## config.mk

```make
export PLATFORM = asap7
export DESIGN_NAME = multicycle_ctrl_fsm_flat
export DESIGN_NICKNAME = d
export VERILOG_FILES = /design/src/rtl/multicycle_ctrl_fsm_if.sv /design/src/rtl/multicycle_ctrl_fsm.sv /design/src/flat_wrapper.sv
export SDC_FILE = /design/constraint.sdc
export NUM_CORES = 1
export LEC_CHECK = 0
export ABC_AREA = 1
export BUFFER_PORTS_ARGS = -buffer_cell BUFx2_ASAP7_75t_R
export CAP_MARGIN = 0
export CORE_MARGIN = 0.5
export CORE_UTILIZATION = 25
export CORNER = TC
export DETAILED_ROUTE_END_ITERATION = 6
export PLACE_DENSITY = 0.49
export SLEW_MARGIN = 25
export SYNTH_ARGS = -nofsm -noshare
export SYNTH_HDL_FRONTEND = slang
export SYNTH_SLANG_ARGS = --single-unit
```

## constraint.sdc

```tcl
# times in ps, capacitances in fF
create_clock -name clk -period 305 [get_ports clk]
set_input_delay 45.75 -clock clk [delete_from_list [all_inputs] [get_ports clk]]
set_output_delay 45.75 -clock clk [all_outputs]
set_load 2 [all_outputs]
```

## src/rtl/multicycle_ctrl_fsm_if.sv

```systemverilog
// rtl/multicycle_ctrl_fsm_if.sv - control bundle between instruction register, main FSM and datapath
//
// Purpose : groups the decode inputs (Op/Funct), the memory handshake (MemReady)
//           and every datapath control the main FSM drives.
// Modports: master - the control FSM (reads Op/Funct/MemReady, drives controls)
//           slave  - the datapath / instruction register side
// Params  : ALUOP_W - width of ALUOp
interface multicycle_ctrl_fsm_if #(
    parameter int ALUOP_W = 2
);
    logic [1:0]         Op;
    logic [5:0]         Funct;
    logic               MemReady;
    logic               IRWrite;
    logic               AdrSrc;
    logic [1:0]         ALUSrcA;
    logic [1:0]         ALUSrcB;
    logic [1:0]         ResultSrc;
    logic               NextPC;
    logic               RegW;
    logic               MemW;
    logic               Branch;
    logic [ALUOP_W-1:0] ALUOp;
    logic               LinkW;
    logic               Fault;
    logic [3:0]         StateDbg;

    modport master (
        input  Op, Funct, MemReady,
        output IRWrite, AdrSrc, ALUSrcA, ALUSrcB, ResultSrc, NextPC,
               RegW, MemW, Branch, ALUOp, LinkW, Fault, StateDbg
    );

    modport slave (
        output Op, Funct, MemReady,
        input  IRWrite, AdrSrc, ALUSrcA, ALUSrcB, ResultSrc, NextPC,
               RegW, MemW, Branch, ALUOp, LinkW, Fault, StateDbg
    );
endinterface

```

## src/rtl/multicycle_ctrl_fsm.sv

```systemverilog
// rtl/multicycle_ctrl_fsm.sv - main control FSM of the multicycle ARM-subset processor
//
// Purpose : sequences FETCH/DECODE/EXECUTE/MEMORY/WRITE-BACK phases, waits on
//           MemReady in memory phases with a timeout into a sticky FAULT state,
//           and skips write-back for flag-only data-processing ops.
// Ports   : clk   - rising-edge clock
//           reset - asynchronous active-low reset
//           bus   - multicycle_ctrl_fsm_if.master (Op, Funct, MemReady in;
//                   datapath controls, Fault, StateDbg out)
// Params  : ALUOP_W (>=1), MEM_TIMEOUT (>=1), TMO_W (2**TMO_W > MEM_TIMEOUT)
// Option  : `define MULTICYCLE_CTRL_BL_EN enables the BRLINK (branch-with-link) state.
module multicycle_ctrl_fsm #(
    parameter int ALUOP_W     = 2,
    parameter int MEM_TIMEOUT = 15,
    parameter int TMO_W       = 4
) (
    input  logic                   clk,
    input  logic                   reset,
    multicycle_ctrl_fsm_if.master  bus
);

    typedef enum logic [3:0] {
        FETCH    = 4'd0,
        DECODE   = 4'd1,
        MEMADR   = 4'd2,
        MEMREAD  = 4'd3,
        MEMWB    = 4'd4,
        MEMWRITE = 4'd5,
        EXECUTER = 4'd6,
        EXECUTEI = 4'd7,
        ALUWB    = 4'd8,
        BRANCH   = 4'd9,
        FAULT    = 4'd10,
        BRLINK   = 4'd11
    } state_e;

    state_e             state_q, state_d;
    logic [TMO_W-1:0]   wait_cnt_q, wait_cnt_d;
    logic               fault_q, fault_d;

    logic               in_wait;
    logic               timeout;
    logic [TMO_W-1:0]   wait_inc;
    logic               flag_only;
    logic [ALUOP_W-1:0] alu_op_exec;

    // TST/TEQ/CMP/CMN only update flags, so they bypass ALUWB.
    assign flag_only = (bus.Funct[4:3] == 2'b10);
    assign wait_inc  = wait_cnt_q + TMO_W'(1);
    assign timeout   = (wait_inc == TMO_W'(MEM_TIMEOUT));

    // Execute-phase ALUOp: bit 0 selects DP decode, bit 1 marks the flag-only
    // class when the field is wide enough; higher bits stay 0.
    always_comb begin
        alu_op_exec    = '0;
        alu_op_exec[0] = 1'b1;
        for (int i = 1; i < ALUOP_W; i++) begin
            alu_op_exec[i] = (i == 1) && flag_only;
        end
    end

    always_ff @(posedge clk or negedge reset) begin
        if (!reset) begin
            state_q    <= FETCH;
            wait_cnt_q <= '0;
            fault_q    <= 1'b0;
        end else begin
            state_q    <= state_d;
            wait_cnt_q <= wait_cnt_d;
            fault_q    <= fault_d;
        end
    end

    // Next state, wait counter and sticky fault.
    always_comb begin
        state_d = state_q;
        in_wait = 1'b0;
        case (state_q)
            FETCH: begin
                in_wait = 1'b1;
                if (bus.MemReady) state_d = DECODE;
            end
            DECODE: begin
                case (bus.Op)
                    2'b00:   state_d = bus.Funct[5] ? EXECUTEI : EXECUTER;
                    2'b01:   state_d = MEMADR;
                    2'b10:   state_d = BRANCH;
                    default: state_d = FAULT;
                endcase
            end
            EXECUTER,
            EXECUTEI: state_d = flag_only ? FETCH : ALUWB;
            MEMADR:   state_d = bus.Funct[0] ? MEMREAD : MEMWRITE;
            MEMREAD: begin
                in_wait = 1'b1;
                if (bus.MemReady) state_d = MEMWB;
            end
            MEMWRITE: begin
                in_wait = 1'b1;
                if (bus.MemReady) state_d = FETCH;
            end
            ALUWB:    state_d = FETCH;
            MEMWB:    state_d = FETCH;
`ifdef MULTICYCLE_CTRL_BL_EN
            BRANCH:   state_d = bus.Funct[4] ? BRLINK : FETCH;
            BRLINK:   state_d = FETCH;
`else
            BRANCH:   state_d = FETCH;
`endif
            FAULT:    state_d = FAULT;
            default:  state_d = FAULT;
        endcase

        // A completing access in the timeout cycle still wins.
        if (in_wait && !bus.MemReady && timeout) state_d = FAULT;

        if (state_d != state_q) begin
            wait_cnt_d = '0;
        end else if (in_wait && !bus.MemReady) begin
            wait_cnt_d = wait_inc;
        end else begin
            wait_cnt_d = '0;
        end

        fault_d = fault_q | (state_d == FAULT);
    end

    // Moore outputs; only IRWrite/NextPC in FETCH follow MemReady.
    always_comb begin
        bus.IRWrite   = 1'b0;
        bus.AdrSrc    = 1'b0;
        bus.ALUSrcA   = 2'b00;
        bus.ALUSrcB   = 2'b00;
        bus.ResultSrc = 2'b00;
        bus.NextPC    = 1'b0;
        bus.RegW      = 1'b0;
        bus.MemW      = 1'b0;
        bus.Branch    = 1'b0;
        bus.ALUOp     = '0;
        bus.LinkW     = 1'b0;
        case (state_q)
            FETCH: begin
                bus.IRWrite   = bus.MemReady;
                bus.NextPC    = bus.MemReady;
                bus.ALUSrcA   = 2'b01;
                bus.ALUSrcB   = 2'b10;
                bus.ResultSrc = 2'b10;
            end
            DECODE: begin
                bus.ALUSrcA   = 2'b01;
                bus.ALUSrcB   = 2'b10;
                bus.ResultSrc = 2'b10;
            end
            EXECUTER: bus.ALUOp = alu_op_exec;
            EXECUTEI: begin
                bus.ALUSrcB = 2'b01;
                bus.ALUOp   = alu_op_exec;
            end
            ALUWB:    bus.RegW = 1'b1;
            MEMADR:   bus.ALUSrcB = 2'b01;
            MEMREAD:  bus.AdrSrc = 1'b1;
            MEMWRITE: begin
                bus.AdrSrc = 1'b1;
                bus.MemW   = 1'b1;
            end
            MEMWB: begin
                bus.RegW      = 1'b1;
                bus.ResultSrc = 2'b01;
            end
            BRANCH: begin
                bus.Branch    = 1'b1;
                bus.ALUSrcB   = 2'b01;
                bus.ResultSrc = 2'b10;
            end
`ifdef MULTICYCLE_CTRL_BL_EN
            BRLINK: begin
                bus.LinkW     = 1'b1;
                bus.RegW      = 1'b1;
                bus.ResultSrc = 2'b10;
                bus.ALUSrcA   = 2'b01;
                bus.ALUSrcB   = 2'b10;
            end
`endif
            default: ;
        endcase
    end

    assign bus.Fault    = fault_q;
    assign bus.StateDbg = state_q;

endmodule

```

## src/flat_wrapper.sv

```systemverilog
// flat-port wrapper written by rule: the top's interface ports become plain ports
module multicycle_ctrl_fsm_flat 
#(
    parameter int ALUOP_W     = 2,
    parameter int MEM_TIMEOUT = 15,
    parameter int TMO_W       = 4
)
  (clk, reset, bus_Op, bus_Funct, bus_MemReady, bus_IRWrite, bus_AdrSrc, bus_ALUSrcA, bus_ALUSrcB, bus_ResultSrc, bus_NextPC, bus_RegW, bus_MemW, bus_Branch, bus_ALUOp, bus_LinkW, bus_Fault, bus_StateDbg);
  multicycle_ctrl_fsm_if #(.ALUOP_W(ALUOP_W)) bus_i ();
  input  logic clk;
  input  logic reset;
  input wire logic [$bits(bus_i.Op)-1:0] bus_Op;
  input wire logic [$bits(bus_i.Funct)-1:0] bus_Funct;
  input wire logic [$bits(bus_i.MemReady)-1:0] bus_MemReady;
  output wire logic [$bits(bus_i.IRWrite)-1:0] bus_IRWrite;
  output wire logic [$bits(bus_i.AdrSrc)-1:0] bus_AdrSrc;
  output wire logic [$bits(bus_i.ALUSrcA)-1:0] bus_ALUSrcA;
  output wire logic [$bits(bus_i.ALUSrcB)-1:0] bus_ALUSrcB;
  output wire logic [$bits(bus_i.ResultSrc)-1:0] bus_ResultSrc;
  output wire logic [$bits(bus_i.NextPC)-1:0] bus_NextPC;
  output wire logic [$bits(bus_i.RegW)-1:0] bus_RegW;
  output wire logic [$bits(bus_i.MemW)-1:0] bus_MemW;
  output wire logic [$bits(bus_i.Branch)-1:0] bus_Branch;
  output wire logic [$bits(bus_i.ALUOp)-1:0] bus_ALUOp;
  output wire logic [$bits(bus_i.LinkW)-1:0] bus_LinkW;
  output wire logic [$bits(bus_i.Fault)-1:0] bus_Fault;
  output wire logic [$bits(bus_i.StateDbg)-1:0] bus_StateDbg;
  assign bus_i.Op = bus_Op;
  assign bus_i.Funct = bus_Funct;
  assign bus_i.MemReady = bus_MemReady;
  assign bus_IRWrite = bus_i.IRWrite;
  assign bus_AdrSrc = bus_i.AdrSrc;
  assign bus_ALUSrcA = bus_i.ALUSrcA;
  assign bus_ALUSrcB = bus_i.ALUSrcB;
  assign bus_ResultSrc = bus_i.ResultSrc;
  assign bus_NextPC = bus_i.NextPC;
  assign bus_RegW = bus_i.RegW;
  assign bus_MemW = bus_i.MemW;
  assign bus_Branch = bus_i.Branch;
  assign bus_ALUOp = bus_i.ALUOp;
  assign bus_LinkW = bus_i.LinkW;
  assign bus_Fault = bus_i.Fault;
  assign bus_StateDbg = bus_i.StateDbg;
  multicycle_ctrl_fsm #(.ALUOP_W(ALUOP_W), .MEM_TIMEOUT(MEM_TIMEOUT), .TMO_W(TMO_W)) u_core (.clk(clk), .reset(reset), .bus(bus_i));
endmodule
```

# Yosys cells after proc, flatten, opt, wreduce, memory -nomap -nowiden
# Index checks and enable logic that the tools add are counted.
# word_totals
ff_bits	9
in_bits	11
out_inout_bits	20
wordCells	54
# classes
n_addsub	1
eq_ne	15
mux	21
bitwise	1
reduce_logical	13
# op_table
op	n
$mux W4	7
$pmux W4 S7	1
$eq A4 B3 Y1 const B	4
$eq A4 B4 Y1 const B	4
$pmux W4 S3	1
$reduce_or A3 Y1	4
$eq A4 B2 Y1 const B	2
$mux W1	8
$pmux W2 S2	2
$reduce_or A2 Y1	4
$add A4 B1 Y4 const B	1
$eq A2 B2 Y1 const B	2
$eq A4 B1 Y1 const B	1
$logic_not A4 Y1	1
$ne A4 B4 Y1	1
$mux W3	1
$eq A2 B1 Y1 const B	1
$logic_and A1 B1 Y1	2
$logic_not A2 Y1	1
$mux W2	1
$logic_not A1 Y1	1
$or A1 B1 Y1	1

# Depth between registers and ports, before layout
# Gate-level depths: netlist (run 1).
# logic_depth
word_depth	8
mapped_depth	10
ltp_nobuf	10

# Worst setup path after synthesis (run 1)
# Ideal clock, no wire load.
# synth_path
kind	register to register
from	register u_core.state_q[0], in the netlist u_core.bus.StateDbg[0]
to	register u_core.wait_cnt_q[0]
arrival_ps	273.4
slack_ps	6.2
path_stages_with_launch	9
path_buffers	0
synth_period_minus_slack_ps	298.8
cell_sequence	DFFASRHQNx1 > NOR2x1 > NAND2x1 > AOI21x1 > OAI21x1 > AOI21x1 > NOR2x2 > NAND2x2 > NOR3x1
# synth_between
elab_chain_cells	8
elab_cells_between_ends	24
classes_between	eq/ne (10); mux (8); reduce/logical (6)
# synth_rtl
element	line	text
start, declared	multicycle_ctrl_fsm.sv:37	state_e state_q, state_d;
start signal, assigned	multicycle_ctrl_fsm.sv:68	state_q <= state_d;
$eq A4 B2 Y1, or another cell as far along	multicycle_ctrl_fsm.sv:78	case (state_q)
$reduce_or A3 Y1 (no source line)	-	
$mux W1	multicycle_ctrl_fsm.sv:78	
$logic_and A1 B1 Y1	multicycle_ctrl_fsm.sv:115, multicycle_ctrl_fsm.sv:119	
$logic_and A1 B1 Y1	multicycle_ctrl_fsm.sv:115	if (in_wait && !bus.MemReady && timeout) state_d = FAULT;
$mux W4	multicycle_ctrl_fsm.sv:115	
$ne A4 B4 Y1	multicycle_ctrl_fsm.sv:117	if (state_d != state_q) begin
$mux W4 (*)	multicycle_ctrl_fsm.sv:117	
named net u_core.wait_cnt_d[0]	multicycle_ctrl_fsm.sv:38	logic [TMO_W-1:0] wait_cnt_q, wait_cnt_d;
end signal, assigned	multicycle_ctrl_fsm.sv:69	wait_cnt_q <= wait_cnt_d;
end, declared	multicycle_ctrl_fsm.sv:38	
# The timed path passes the listed nets; every way through them passes the cells marked *.

# Worst setup path after layout (run 1)
# layout_path
from	register u_core.state_q[2], in the netlist u_core.bus.StateDbg[2]
to	output bus_RegW
# layout_between
elab_chain_cells	3
elab_cells_between_ends	4
classes_between	eq/ne (2); mux (1); reduce/logical (1)
# layout_rtl
element	line	text
$eq A4 B4 Y1 / $eq A4 B3 Y1 (equally long branches)	multicycle_ctrl_fsm.sv:141	case (state_q)
$reduce_or A2 Y1 (no source line) (*)	-	
$mux W1 (*)	multicycle_ctrl_fsm.sv:141	
end, declared	flat_wrapper.sv:21	output wire logic [$bits(bus_i.RegW)-1:0] bus_RegW;
# Mark *: on every way between the ends. The rest lies on a longest branch, timed or not.

==> results by group, run 1 <==
Synth
  – Synth cell types: 30
  – Cell Area, Synth: 16.1 um2
  – Top cell type's share of synthesized area: 21.2%
  – FF+latch count, synth: 9
  – Warnings, synthesis: 1
  – Synth Area per Inst: 0.119 um2
  – Sequential area share after synthesis: 21.2%
  – Ranking of synthesized cells by area: DFFASRHQNx1 (21%), NOR2x1 (11%), NAND2x1 (8.1%)
  – Mapped Cells: 135
  – Synth area leader: DFFASRHQNx1

Detailed routing
  – M3 Wirelength: 146 um
  – Via-per-instance ratio: 4.90
  – Final antenna-violating net count: 0
  – First drt pass iteration count: 2
  – DRC: 0
  – Top sig layer: M5
  – Via count: 1190
  – Wirelength, routed: 308 um
  – M2 wire length: 132 um
  – Wire length on M4: 23 um
  – Wirelength per Cell: 1.27 um
  – Initial detailed-routing violation count: 2

Setup path
  – Crit-path max cell delay: 64 ps
  – Crit path cell chain: BUFx6f, BUFx4f, NOR2x2, BUFx3, AND2x2, AO21x1, BUFx2
  – Critical path capture point type: output pin
  – Worst path top cell family by delay: buffers and inverters
  – Crit start category: flop
  – Worst Path Buf+Inv: 4
  – Crit Path Class: flop to output pin
  – Slowest CP cell: DFFASRHQNx1
  – Critical path arrival: 250 ps
  – Critical Path Fanout Max: 4
  – CP required: 259 ps

Place
  – # port buffers: 26
  – Detailed Place HPWL: 254 um
  – Placed cells: 231
  – Placer congestion estimate: 0.549

STA
  – F_max: 3380 MHz
  – RSZ-0062 raised after global routing: no
  – Finish-stage setup viols: 0
  – Period minus WS final: 296 ps
  – Setup TNS: 0 ps
  – Period utilisation layout: 97.0%
  – Slew @ Worst Pin: 78.7 ps
  – Layout Skew: 3.28 ps
  – Max-slew violations: 0
  – Max_slew headroom: 75.4%
  – Final Hold Viols: 0

Final layout
  – Most frequent cells in the layout: BUFx2 (30), NOR2x1 (19), INVx1 (18)
  – Area grow syn2layout: 34.1%
  – Multi-input combinational cell area: 10.5 um2
  – # fillers: 333
  – Most common cell after layout, fill and taps aside: BUFx2
  – Reg area: 3.41 um2
  – Finished Layout Cells: 243
  – Fraction of layout cells with a size suffix above 1: 40.0%
  – Antenna Cells: 0
  – NumNets Final: 197

GRT
  – First-pass GRT wire length: 511 um
  – Gr ovfl total: 0
  – Number of global-route vias before repair: 1118
  – Total Routing Usage GR: 5.03%
  – Largest net degree at the start of global routing: 10

Power
  – P_leak: 20.5 nW
  – Peak supply drop: 0.00118 V
  – P per Cell Area: 3440 nW/um2

Die
  – FP Rows: 29
  – Die Width: 9.03 um
  – Initial Util: 25.9%
  – Die Y: 9.03 um
  – I/O pin total: 31
  – Die ar.: 81.5 um2
  – Core area: 62.2 um2

Clock network
  – Worst skew pair latency: 40 ps
  – Clock tree buffer depth: 2
  – Number of clock sinks: 9
  – H-tree Lvls: 1
  – Reg clk slew, reported paths: 20 ps
  – CTS tree: done
  – CTS buffer count: 3
  – CTS root buffer: BUFx2

Hold path
  – Worst min path class: input port to asynchronous set/reset pin

Job
  – Max-cap violations: 0

Run status
  – Status: complete, no violations
-- final cells by class --
class                           instances  share of cell area, %
Clock buffer                            4                   1.96
Tap cell                               58                   7.83
Inverter                               23                   5.94
Multi-Input combinational cell         94                   48.8
Sequential cell                         9                   15.8
Timing Repair Buffer                   44                   17.5
Tie cell                               11                   2.23
-- stage by stage --
step	total power, mW	worst slack [ps]	hold slack (ps)	cell area [um2]	utilization (%)
finish	0.0744	9.29	15.2	21.6	34.8
global route	0.0767	0.884	14.6	21.6	34.8
CTS	0.0744	2.66	0.0497	21.0	33.8
floorplan	0.0326	6.19	24.6	16.5	-
detailed placement	0.0370	10.0	47.7	20.2	32.6
global placement	0.0370	7.42	48.0	20.2	32.6
-- worst reg2reg max path, stage by stage (launching register included) --
cell	delay (ps)
DFFASRHQNx1	64
BUFx6f	23
BUFx4f	22
NOR2x2	14
NAND2x1	15
AOI21x1	15
OAI21x1	43
NAND3x1	20
NAND2x1	22
NAND2x2	19
NOR3x1	18
-- path summary, 6_finish.rpt --
| check | start | end | slack, ps | cells past startpoint |
|---|---|---|---|---|
| setup / recovery | u_core.bus.StateDbg[2]$_DFF_PN0_ | bus_RegW | 9 | 7 |
| hold / removal | reset | u_core.wait_cnt_q[2]$_DFF_PN0_ | 15 | 2 |
| setup reg to reg | u_core.bus.StateDbg[2]$_DFF_PN0_ | u_core.wait_cnt_q[2]$_DFF_PN0_ | 13 | 10 |
| hold reg to reg | u_core.bus.Fault$_DFF_PN0_ | u_core.bus.Fault$_DFF_PN0_ | 68 | 2 |
| max in group asynchronous | reset | u_core.bus.StateDbg[3]$_DFF_PN0_ | 272 | 2 |
| min in group clk | bus_Funct[0] | u_core.bus.StateDbg[2]$_DFF_PN0_ | 51 | 4 |
-- state kept, by name (all words and copies together), names as in the netlist --
name and count:
u_core.bus.StateDbg 4, u_core.wait_cnt_q 4, u_core.bus.Fault 1
-- power by group --
part	leakage, nW	total [mW]	switching [mW]	internal, mW
Combinational	18.5	0.0143	0.00897	0.00527
Sequential	1.48	0.0233	0.000150	0.0232
Clock	0.512	0.0368	0.0130	0.0237
-- routing by layer --
metal / global-route usage, % / vias up
M7: 0 / -
M6: 0 / 0
M5: 1.25 / 0
M4: 1.20 / 13
M3: 9.58 / 41
M2: 12.4 / 630
M1: - / 506
-- kinds of logic after synthesis --
kind of cell	count (synthesis)	share of synthesized area, %
AND/OR/NAND/NOR	72	49.8
AO/OA/AOI/OAI	22	15.3
flip-flops	9	21.2
other	2	0.543
buffers and inverters	30	13.2
-- synth_stat cells (all sizes together) --
cell	count
TIEHI	1
AND2	8
OR3	2
NAND3	7
AOI21	4
OR4	1
TIELO	1
AOI211	1
INV	23
NAND2	20
DFFASRHQN	9
OAI21	9
OA21	1
NOR2	24
AND3	5
AO21	6
NOR3	5
BUF	7
AO221	1
-- what timing repair did --
| item | in CTS | in global routing |
|---|---|---|
| hold endpoints to repair | 0 | 6 |
| setup buffers | 3 | 5 |
| hold buffers | 0 | 1 |
| pin swaps | 0 | 2 |
| setup endpoints to repair | 1 | 9 |
| resized for setup | 2 | 4 |
Power figures use the tool's default switching activity.
==> run 2, diff against run 1 <==
- ABC_AREA: 1 -> unset
- BUFFER_PORTS_ARGS: -buffer_cell BUFx2_ASAP7_75t_R -> unset
- DONT_BUFFER_PORTS: unset -> 1
- PLACE_DENSITY: 0.49 -> 0.44
==> run 2 against run 1 <==
Sequential share of layout area rose by 12 points. Fmax rose by 0.72%. Cell area fell by 43%. Critical path depth fell by 3. Global-route usage fell by 0.27 points. Register-to-register slack improved by 26 ps. Wire length fell by 33%. First-iteration DRC count rose to 5.5 times the previous value. Clock power fell by 32%. Non-clock buffer count fell by 36. Largest cell class unchanged.
==> results by group, run 2 <==
Run status
  – Status: complete, no violations (unchanged)

Synth
  – Synth cell types: 30 (unchanged)
  – Most frequent cells after synthesis: AND3x1 (10), DFFASRHQNx1 (9), INVx1 (9) (was NOR2x1 (20), INVx1 (18), NAND2x1 (15))
  – Mapped Cells: 87 (was 135)
  – Synth area leader: DFFASRHQNx1 (unchanged)
  – Synth Area per Inst: 0.123 um2 (was 0.119 um2)
  – Ys async rst share: 100% (unchanged)
  – Warnings, synthesis: 1 (unchanged)
  – Count leader, synth: AND3x1 (was NOR2x1)
  – Cell Area, Synth: 10.7 um2 (was 16.1 um2)
  – Sequential area share after synthesis: 31.9% (was 21.2%)
  – Top cell type's share of synthesized area: 31.9% (was 21.2%)
  – Ranking of synthesized cells by area: DFFASRHQNx1 (32%), AND3x1 (8.2%), XOR2x2 (6.0%) (was DFFASRHQNx1 (21%), NOR2x1 (11%), NAND2x1 (8.1%))
  – Ys flop type: DFFASRHQNx1 (unchanged)
  – FF+latch count, synth: 9 (unchanged)

Setup path
  – CP required: 259 ps (about the same)
  – Critical path arrival: 248 ps (was 250 ps)
  – Critical Path Fanout Max: 7 (was 4)
  – Crit Path Class: flop to output pin (unchanged)
  – Critical path capture point type: output pin (unchanged)
  – Crit start category: flop (unchanged)

Die
  – FP Rows: 24 (was 29)
  – Die ar.: 56.8 um2 (was 81.5 um2)
  – I/O pin total: 31 (unchanged)
  – Die Width: 7.54 um (was 9.03 um)
  – Initial Util: 25.5% (was 25.9%)
  – Die Y: 7.54 um (was 9.03 um)
  – Core area: 42.0 um2 (was 62.2 um2)

Detailed routing
  – Via-per-instance ratio: 5.39 (was 4.90)
  – Wirelength, routed: 206 um (was 308 um)
  – Initial detailed-routing violation count: 11 (was 2)
  – Via count: 787 (was 1190)
  – First drt pass iteration count: 3 (was 2)
  – Final antenna-violating net count: 0 (unchanged)
  – DRC: 0 (unchanged)
  – Wirelength per Cell: 1.41 um (was 1.27 um)

Power
  – Peak supply drop: 0.00236 V (was 0.00118 V)
  – P_leak: 8.45 nW (was 20.5 nW)
  – P per Cell Area: 20100 nW/um2 (was 3440 nW/um2)

GRT
  – Number of global-route vias before repair: 751 (was 1118)
  – Largest net degree at the start of global routing: 10 (unchanged)
  – First-pass GRT wire length: 345 um (was 511 um)
  – GR Util M4: 2.27% (was 1.20%)
  – Total Routing Usage GR: 4.76% (was 5.03%)
  – Busiest layer in global routing: M2 (unchanged)
  – Gr ovfl total: 0 (unchanged)
  – Grt M2 use: 10.5% (was 12.4%)
  – GR Util M3: 8.49% (was 9.58%)

STA
  – Period utilisation layout: 96.3% (was 97.0%)
  – RSZ-0062 raised after global routing: no (unchanged)
  – Period minus WS final: 294 ps (was 296 ps)
  – Slew @ Worst Pin: 67.7 ps (was 78.7 ps)
  – Setup TNS: 0 ps (unchanged)
  – Final Hold Viols: 0 (unchanged)
  – PnR worst setup slack: 11.4 ps (was 9.29 ps)
  – Max-slew violations: 0 (unchanged)
  – Layout Skew: 2.15 ps (was 3.28 ps)
  – F_max: 3410 MHz (was 3380 MHz)
  – Max_slew headroom: 78.8% (was 75.4%)
  – Finish-stage setup viols: 0 (unchanged)

Clock network
  – H-tree Lvls: 1 (unchanged)
  – Worst skew pair latency: 38 ps (was 40 ps)
  – Clock tree buffer depth: 2 (unchanged)
  – Number of clock sinks: 9 (unchanged)
  – CTS tree: done (unchanged)
  – CTS buffer count: 3 (unchanged)
  – CTS root buffer: BUFx2 (unchanged)
  – Reg clk slew, reported paths: 17 ps (was 20 ps)

Place
  – Placed cells: 138 (was 231)
  – # port buffers: 0 (was 26)
  – Placer congestion estimate: 0.511 (was 0.549)
  – Detailed Place HPWL: 161 um (was 254 um)
  – Placement Setup Slack: 38.3 ps (was 10.0 ps)

Final layout
  – Reg area: 3.41 um2 (unchanged)
  – Finished Layout Cells: 146 (was 243)
  – Multi-input combinational cell area: 5.51 um2 (was 10.5 um2)
  – Most common cell after layout, fill and taps aside: AND3x1 (was BUFx2)
  – # fillers: 219 (was 333)
  – NumNets Final: 110 (was 197)
  – Post-layout util: 29.5% (was 34.8%)
  – Most frequent cells in the layout: AND3x1 (10), INVx1 (9), DFFASRHQNx1 (9), TIEHIx1 (9) (was BUFx2 (30), NOR2x1 (19), INVx1 (18))
  – Area grow syn2layout: 16.0% (was 34.1%)
  – Fraction of layout cells with a size suffix above 1: 37.8% (was 40.0%)
  – Antenna Cells: 0 (unchanged)

Job
  – Max-cap violations: 0 (unchanged)

Hold path
  – Worst min path class: input port to asynchronous set/reset pin (unchanged)
-- run 2: cell types whose count changed after synthesis, sizes merged, moves of 6 or more --
cell / change
AND3: +6
NAND3: -7
NAND2: -18
OAI21: -9
NOR2: -21
INV: -10
-- run 2: power by group --
| group | total (mW) | switching [mW] | internal [mW] |
|---|---|---|---|
| clock network | 0.0249 | 0.0117 | 0.0132 |
| logic | 0.166 | 0.0865 | 0.0798 |
| registers | 0.0574 | 0.0136 | 0.0437 |
-- run 2: cell families (layout without fill, tap and decap cells) --
group / count (synthesis) / in the layout / synth area share, %
other: 2 / 11 / 0.819
DFF: 9 / 9 / 31.9
AOI/OAI and AO/OA: 14 / 14 / 14.1
xor gates and xnor gates: 5 / 5 / 7.50
buffers and inverters: 23 / 25 / 15.7
and+or+nand+nor: 34 / 34 / 30.0
-- run 2: metal layers --
layer | vias up | wire length, um
M4 | 13 | 24
M6 | 0 | 0
M2 | 429 | 83
M3 | 46 | 91
M5 | 0 | 7
M7 | - | 0
M1 | 299 | -
-- run 2: path summary, 6_finish.rpt --
| path | slack [ps] | cells after the start | startpoint | to |
|---|---|---|---|---|
| setup / recovery | 11 | 4 | u_core.bus.StateDbg[1]$_DFF_PN0_ | bus_ALUSrcB[0] |
| hold / removal | 18 | 2 | reset | u_core.wait_cnt_q[3]$_DFF_PN0_ |
| setup reg to reg | 38 | 6 | u_core.bus.StateDbg[2]$_DFF_PN0_ | u_core.bus.Fault$_DFF_PN0_ |
| hold reg to reg | 79 | 2 | u_core.bus.Fault$_DFF_PN0_ | u_core.bus.Fault$_DFF_PN0_ |
| max in group asynchronous | 272 | 2 | reset | u_core.bus.StateDbg[1]$_DFF_PN0_ |
| min in group clk | 39 | 3 | bus_Op[1] | u_core.bus.StateDbg[2]$_DFF_PN0_ |
-- run 2: area by class of cell --
cell class,count,area share [%]
clock buffers,4,2.35
well taps,48,11.3
flip-flops and latches,9,27.5
repair buffers,8,5.41
tie cells,11,3.88
multi-input cells,53,44.5
inverters,13,5.06
-- run 2: repair_timing --
item,4_1_cts,5_1_grt
endpoints found under the hold margin,9,5
setup buffers,0,2
gates resized for setup,0,0
endpoints found under the setup margin,0,1
hold buffers,1,1
-- run 2: per-stage QoR --
stage | area (um2) | power (mW) | hold WS [ps]
floorplan | 11.1 | 0.223 | 24.6
global placement | 11.8 | 0.218 | 24.7
detailed placement | 11.8 | 0.218 | 24.7
CTS | 12.1 | 0.245 | 1.58
global route | 12.4 | 0.260 | 14.3
finish | 12.4 | 0.249 | 18.3
-- run 2: worst max-delay path, stage by stage (launching register included) --
cell,delay (ps)
DFFASRHQNx1,86
INVx2,29
AND3x1,45
OR3x1,23
OA21x2,25
==> run 3, diff against run 2 <==
- ABC_CLOCK_PERIOD_IN_PS: unset -> 305
- BUFFER_PORTS_ARGS: unset -> -buffer_cell BUFx4_ASAP7_75t_R
- DONT_BUFFER_PORTS: 1 -> unset
- PLACE_DENSITY: 0.44 -> 0.51
==> run 3 against run 2 <==
Setup slack improved by 0.58 ps. Critical path type unchanged. Global-route usage rose by 0.33 points. Register-to-register slack about the same. Hold slack worse by 14 ps. Largest power group unchanged. Sequential share of layout area shrank 5.0 points. Wire length up 8.3%. Via count grew 15%. Combinational power grew 37%. Critical path depth rose by 1.
==> results by group, run 3 (synthesized netlist as in run 2, its figures left out) <==
Final layout
  – # fillers: 230 (was 219)
  – Multi-input combinational cell area: 5.51 um2 (unchanged)
  – Area grow syn2layout: 41.9% (was 16.0%)
  – NumNets Final: 137 (was 110)
  – Most common cell after layout, fill and taps aside: BUFx4 (was AND3x1)
  – Most frequent cells in the layout: BUFx4 (26), AND3x1 (10) (was AND3x1 (10), INVx1 (9), DFFASRHQNx1 (9), TIEHIx1 (9))
  – Reg area: 3.41 um2 (unchanged)
  – Antenna Cells: 0 (unchanged)
  – Fraction of layout cells with a size suffix above 1: 51.2% (was 37.8%)

Die
  – Core area: 42.0 um2 (unchanged)
  – Initial Util: 25.5% (unchanged)
  – Die Width: 7.54 um (unchanged)
  – FP Rows: 24 (unchanged)
  – I/O pin total: 31 (unchanged)
  – Die Y: 7.54 um (unchanged)
  – Die ar.: 56.8 um2 (unchanged)

STA
  – Worst hold margin: 4.82 ps (was 18.3 ps)
  – Max-slew violations: 0 (unchanged)
  – Period minus WS final: 293 ps (was 294 ps)
  – RSZ-0062 raised after global routing: no (unchanged)
  – Final Hold Viols: 0 (unchanged)
  – Slew @ Worst Pin: 58.5 ps (was 67.7 ps)
  – Period utilisation layout: 96.1% (was 96.3%)
  – Finish-stage setup viols: 0 (unchanged)
  – Max_slew headroom: 81.7% (was 78.8%)
  – F_max: 3410 MHz (about the same)
  – Layout Skew: 2.35 ps (was 2.15 ps)
  – Setup TNS: 0 ps (unchanged)

Run status
  – Status: complete, no violations (unchanged)

Clock network
  – CTS buffer count: 3 (unchanged)
  – Reg clk slew, reported paths: 17 ps (about the same)
  – Worst skew pair latency: 38 ps (about the same)
  – H-tree Lvls: 1 (unchanged)
  – CTS root buffer: BUFx2 (unchanged)
  – CTS tree: done (unchanged)
  – CTS Hold Bufs: 0 (was 1)
  – Number of clock sinks: 9 (unchanged)
  – Clock tree buffer depth: 2 (unchanged)

Place
  – Detailed Place HPWL: 174 um (was 161 um)
  – Placer congestion estimate: 0.478 (was 0.511)
  – # port buffers: 26 (was 0)

Detailed routing
  – M2 wire length: 103 um (was 83 um)
  – First drt pass iteration count: 1 (was 3)
  – Via count: 908 (was 787)
  – Wirelength, routed: 223 um (was 206 um)
  – Final antenna-violating net count: 0 (unchanged)
  – Via-per-instance ratio: 5.25 (was 5.39)
  – Wire length on M4: 17 um (was 24 um)
  – Initial detailed-routing violation count: 0 (was 11)
  – DRC: 0 (unchanged)
  – M3 Wirelength: 96 um (was 91 um)
  – Wirelength per Cell: 1.29 um (was 1.41 um)

GRT
  – Largest net degree at the start of global routing: 10 (unchanged)
  – Total Routing Usage GR: 5.09% (was 4.76%)
  – First-pass GRT wire length: 370 um (was 345 um)
  – Gr ovfl total: 0 (unchanged)
  – Number of global-route vias before repair: 826 (was 751)

Setup path
  – R2r setup slk: 38 ps (about the same)
  – CP startpoint: u_core.bus.StateDbg[2]$_DFF_PN0_ (was u_core.bus.StateDbg[1]$_DFF_PN0_)
  – Worst reg2reg path endpoint: u_core.bus.Fault$_DFF_PN0_ (unchanged)
  – Critical Path Fanout Max: 6 (was 7)
  – CP required: 259 ps (about the same)
  – R2R cell count: 6 (unchanged)
  – R2R Path Start: u_core.bus.StateDbg[1]$_DFF_PN0_ (was u_core.bus.StateDbg[2]$_DFF_PN0_)
  – Critical path capture point type: output pin (unchanged)
  – Crit Path Class: flop to output pin (unchanged)
  – Crit start category: flop (unchanged)
  – Critical path arrival: 247 ps (was 248 ps)

Hold path
  – Worst min path class: input port to asynchronous set/reset pin (unchanged)

Job
  – Max-cap violations: 0 (unchanged)

Power
  – Peak supply drop: 0.00334 V (was 0.00236 V)
  – P per Cell Area: 20500 nW/um2 (was 20100 nW/um2)
  – P_leak: 12.7 nW (was 8.45 nW)
run 3: what timing repair did:
| item | in CTS | in global routing |
|---|---|---|
| setup buffers | 0 | 5 |
| setup endpoints to repair | 0 | 2 |
| gates resized for setup | 0 | 0 |
run 3: per-stage QoR:
| step | total power [mW] | cells | util (%) | worst slack [ps] | cell area, um2 |
|---|---|---|---|---|---|
| after floorplan | 0.223 | 96 | - | 59.2 | 11.1 |
| after global placement | 0.273 | 164 | 34.4 | 43.2 | 14.4 |
| after detailed placement | 0.274 | 164 | 34.4 | 41.9 | 14.4 |
| after CTS | 0.300 | 168 | 35.1 | 1.54 | 14.7 |
| after global routing | 0.323 | 173 | 36.1 | 0.113 | 15.2 |
| final | 0.310 | 173 | 36.1 | 12.0 | 15.2 |
run 3: worst max-delay path by stage:
stage                                      end  cells past startpoint
finish                          bus_ALUSrcB[0]                      5
global route                    bus_ALUSrcB[0]                      5
CTS                             bus_ALUSrcB[0]                      5
detailed placement  u_core.bus.Fault$_DFF_PN0_                      5
global placement    u_core.bus.Fault$_DFF_PN0_                      5
floorplan           u_core.bus.Fault$_DFF_PN0_                      7
run 3: area by class of cell:
class	instances	area share (%)
multi-input cells	53	36.3
repair buffers	35	22.7
flip-flops and latches	9	22.5
well taps	48	9.23
inverters	13	4.13
tie cells	11	3.17
clock buffers	4	1.92
run 3: critical path, stage by stage (launching register included):
cell and delay [ps]:
DFFASRHQNx1 79, INVx2 26, AND3x1 37, OR3x1 20, OA21x2 21, BUFx4 24
run 3: routing by layer:
metal	part of all wire, %	GRT usage, %	up-vias
M2	46	12.2	495
M4	7.6	1.32	10
M3	43	9.17	50
M1	-	-	353
M5	2.2	2.16	0
M7	0	0	-
M6	0	0	0
run 3: report_power, final:
group / total, mW / internal [mW] / switching [mW]
sequential: 0.0577 / 0.0437 / 0.0140
combinational: 0.228 / 0.131 / 0.0966
clock: 0.0247 / 0.0132 / 0.0115
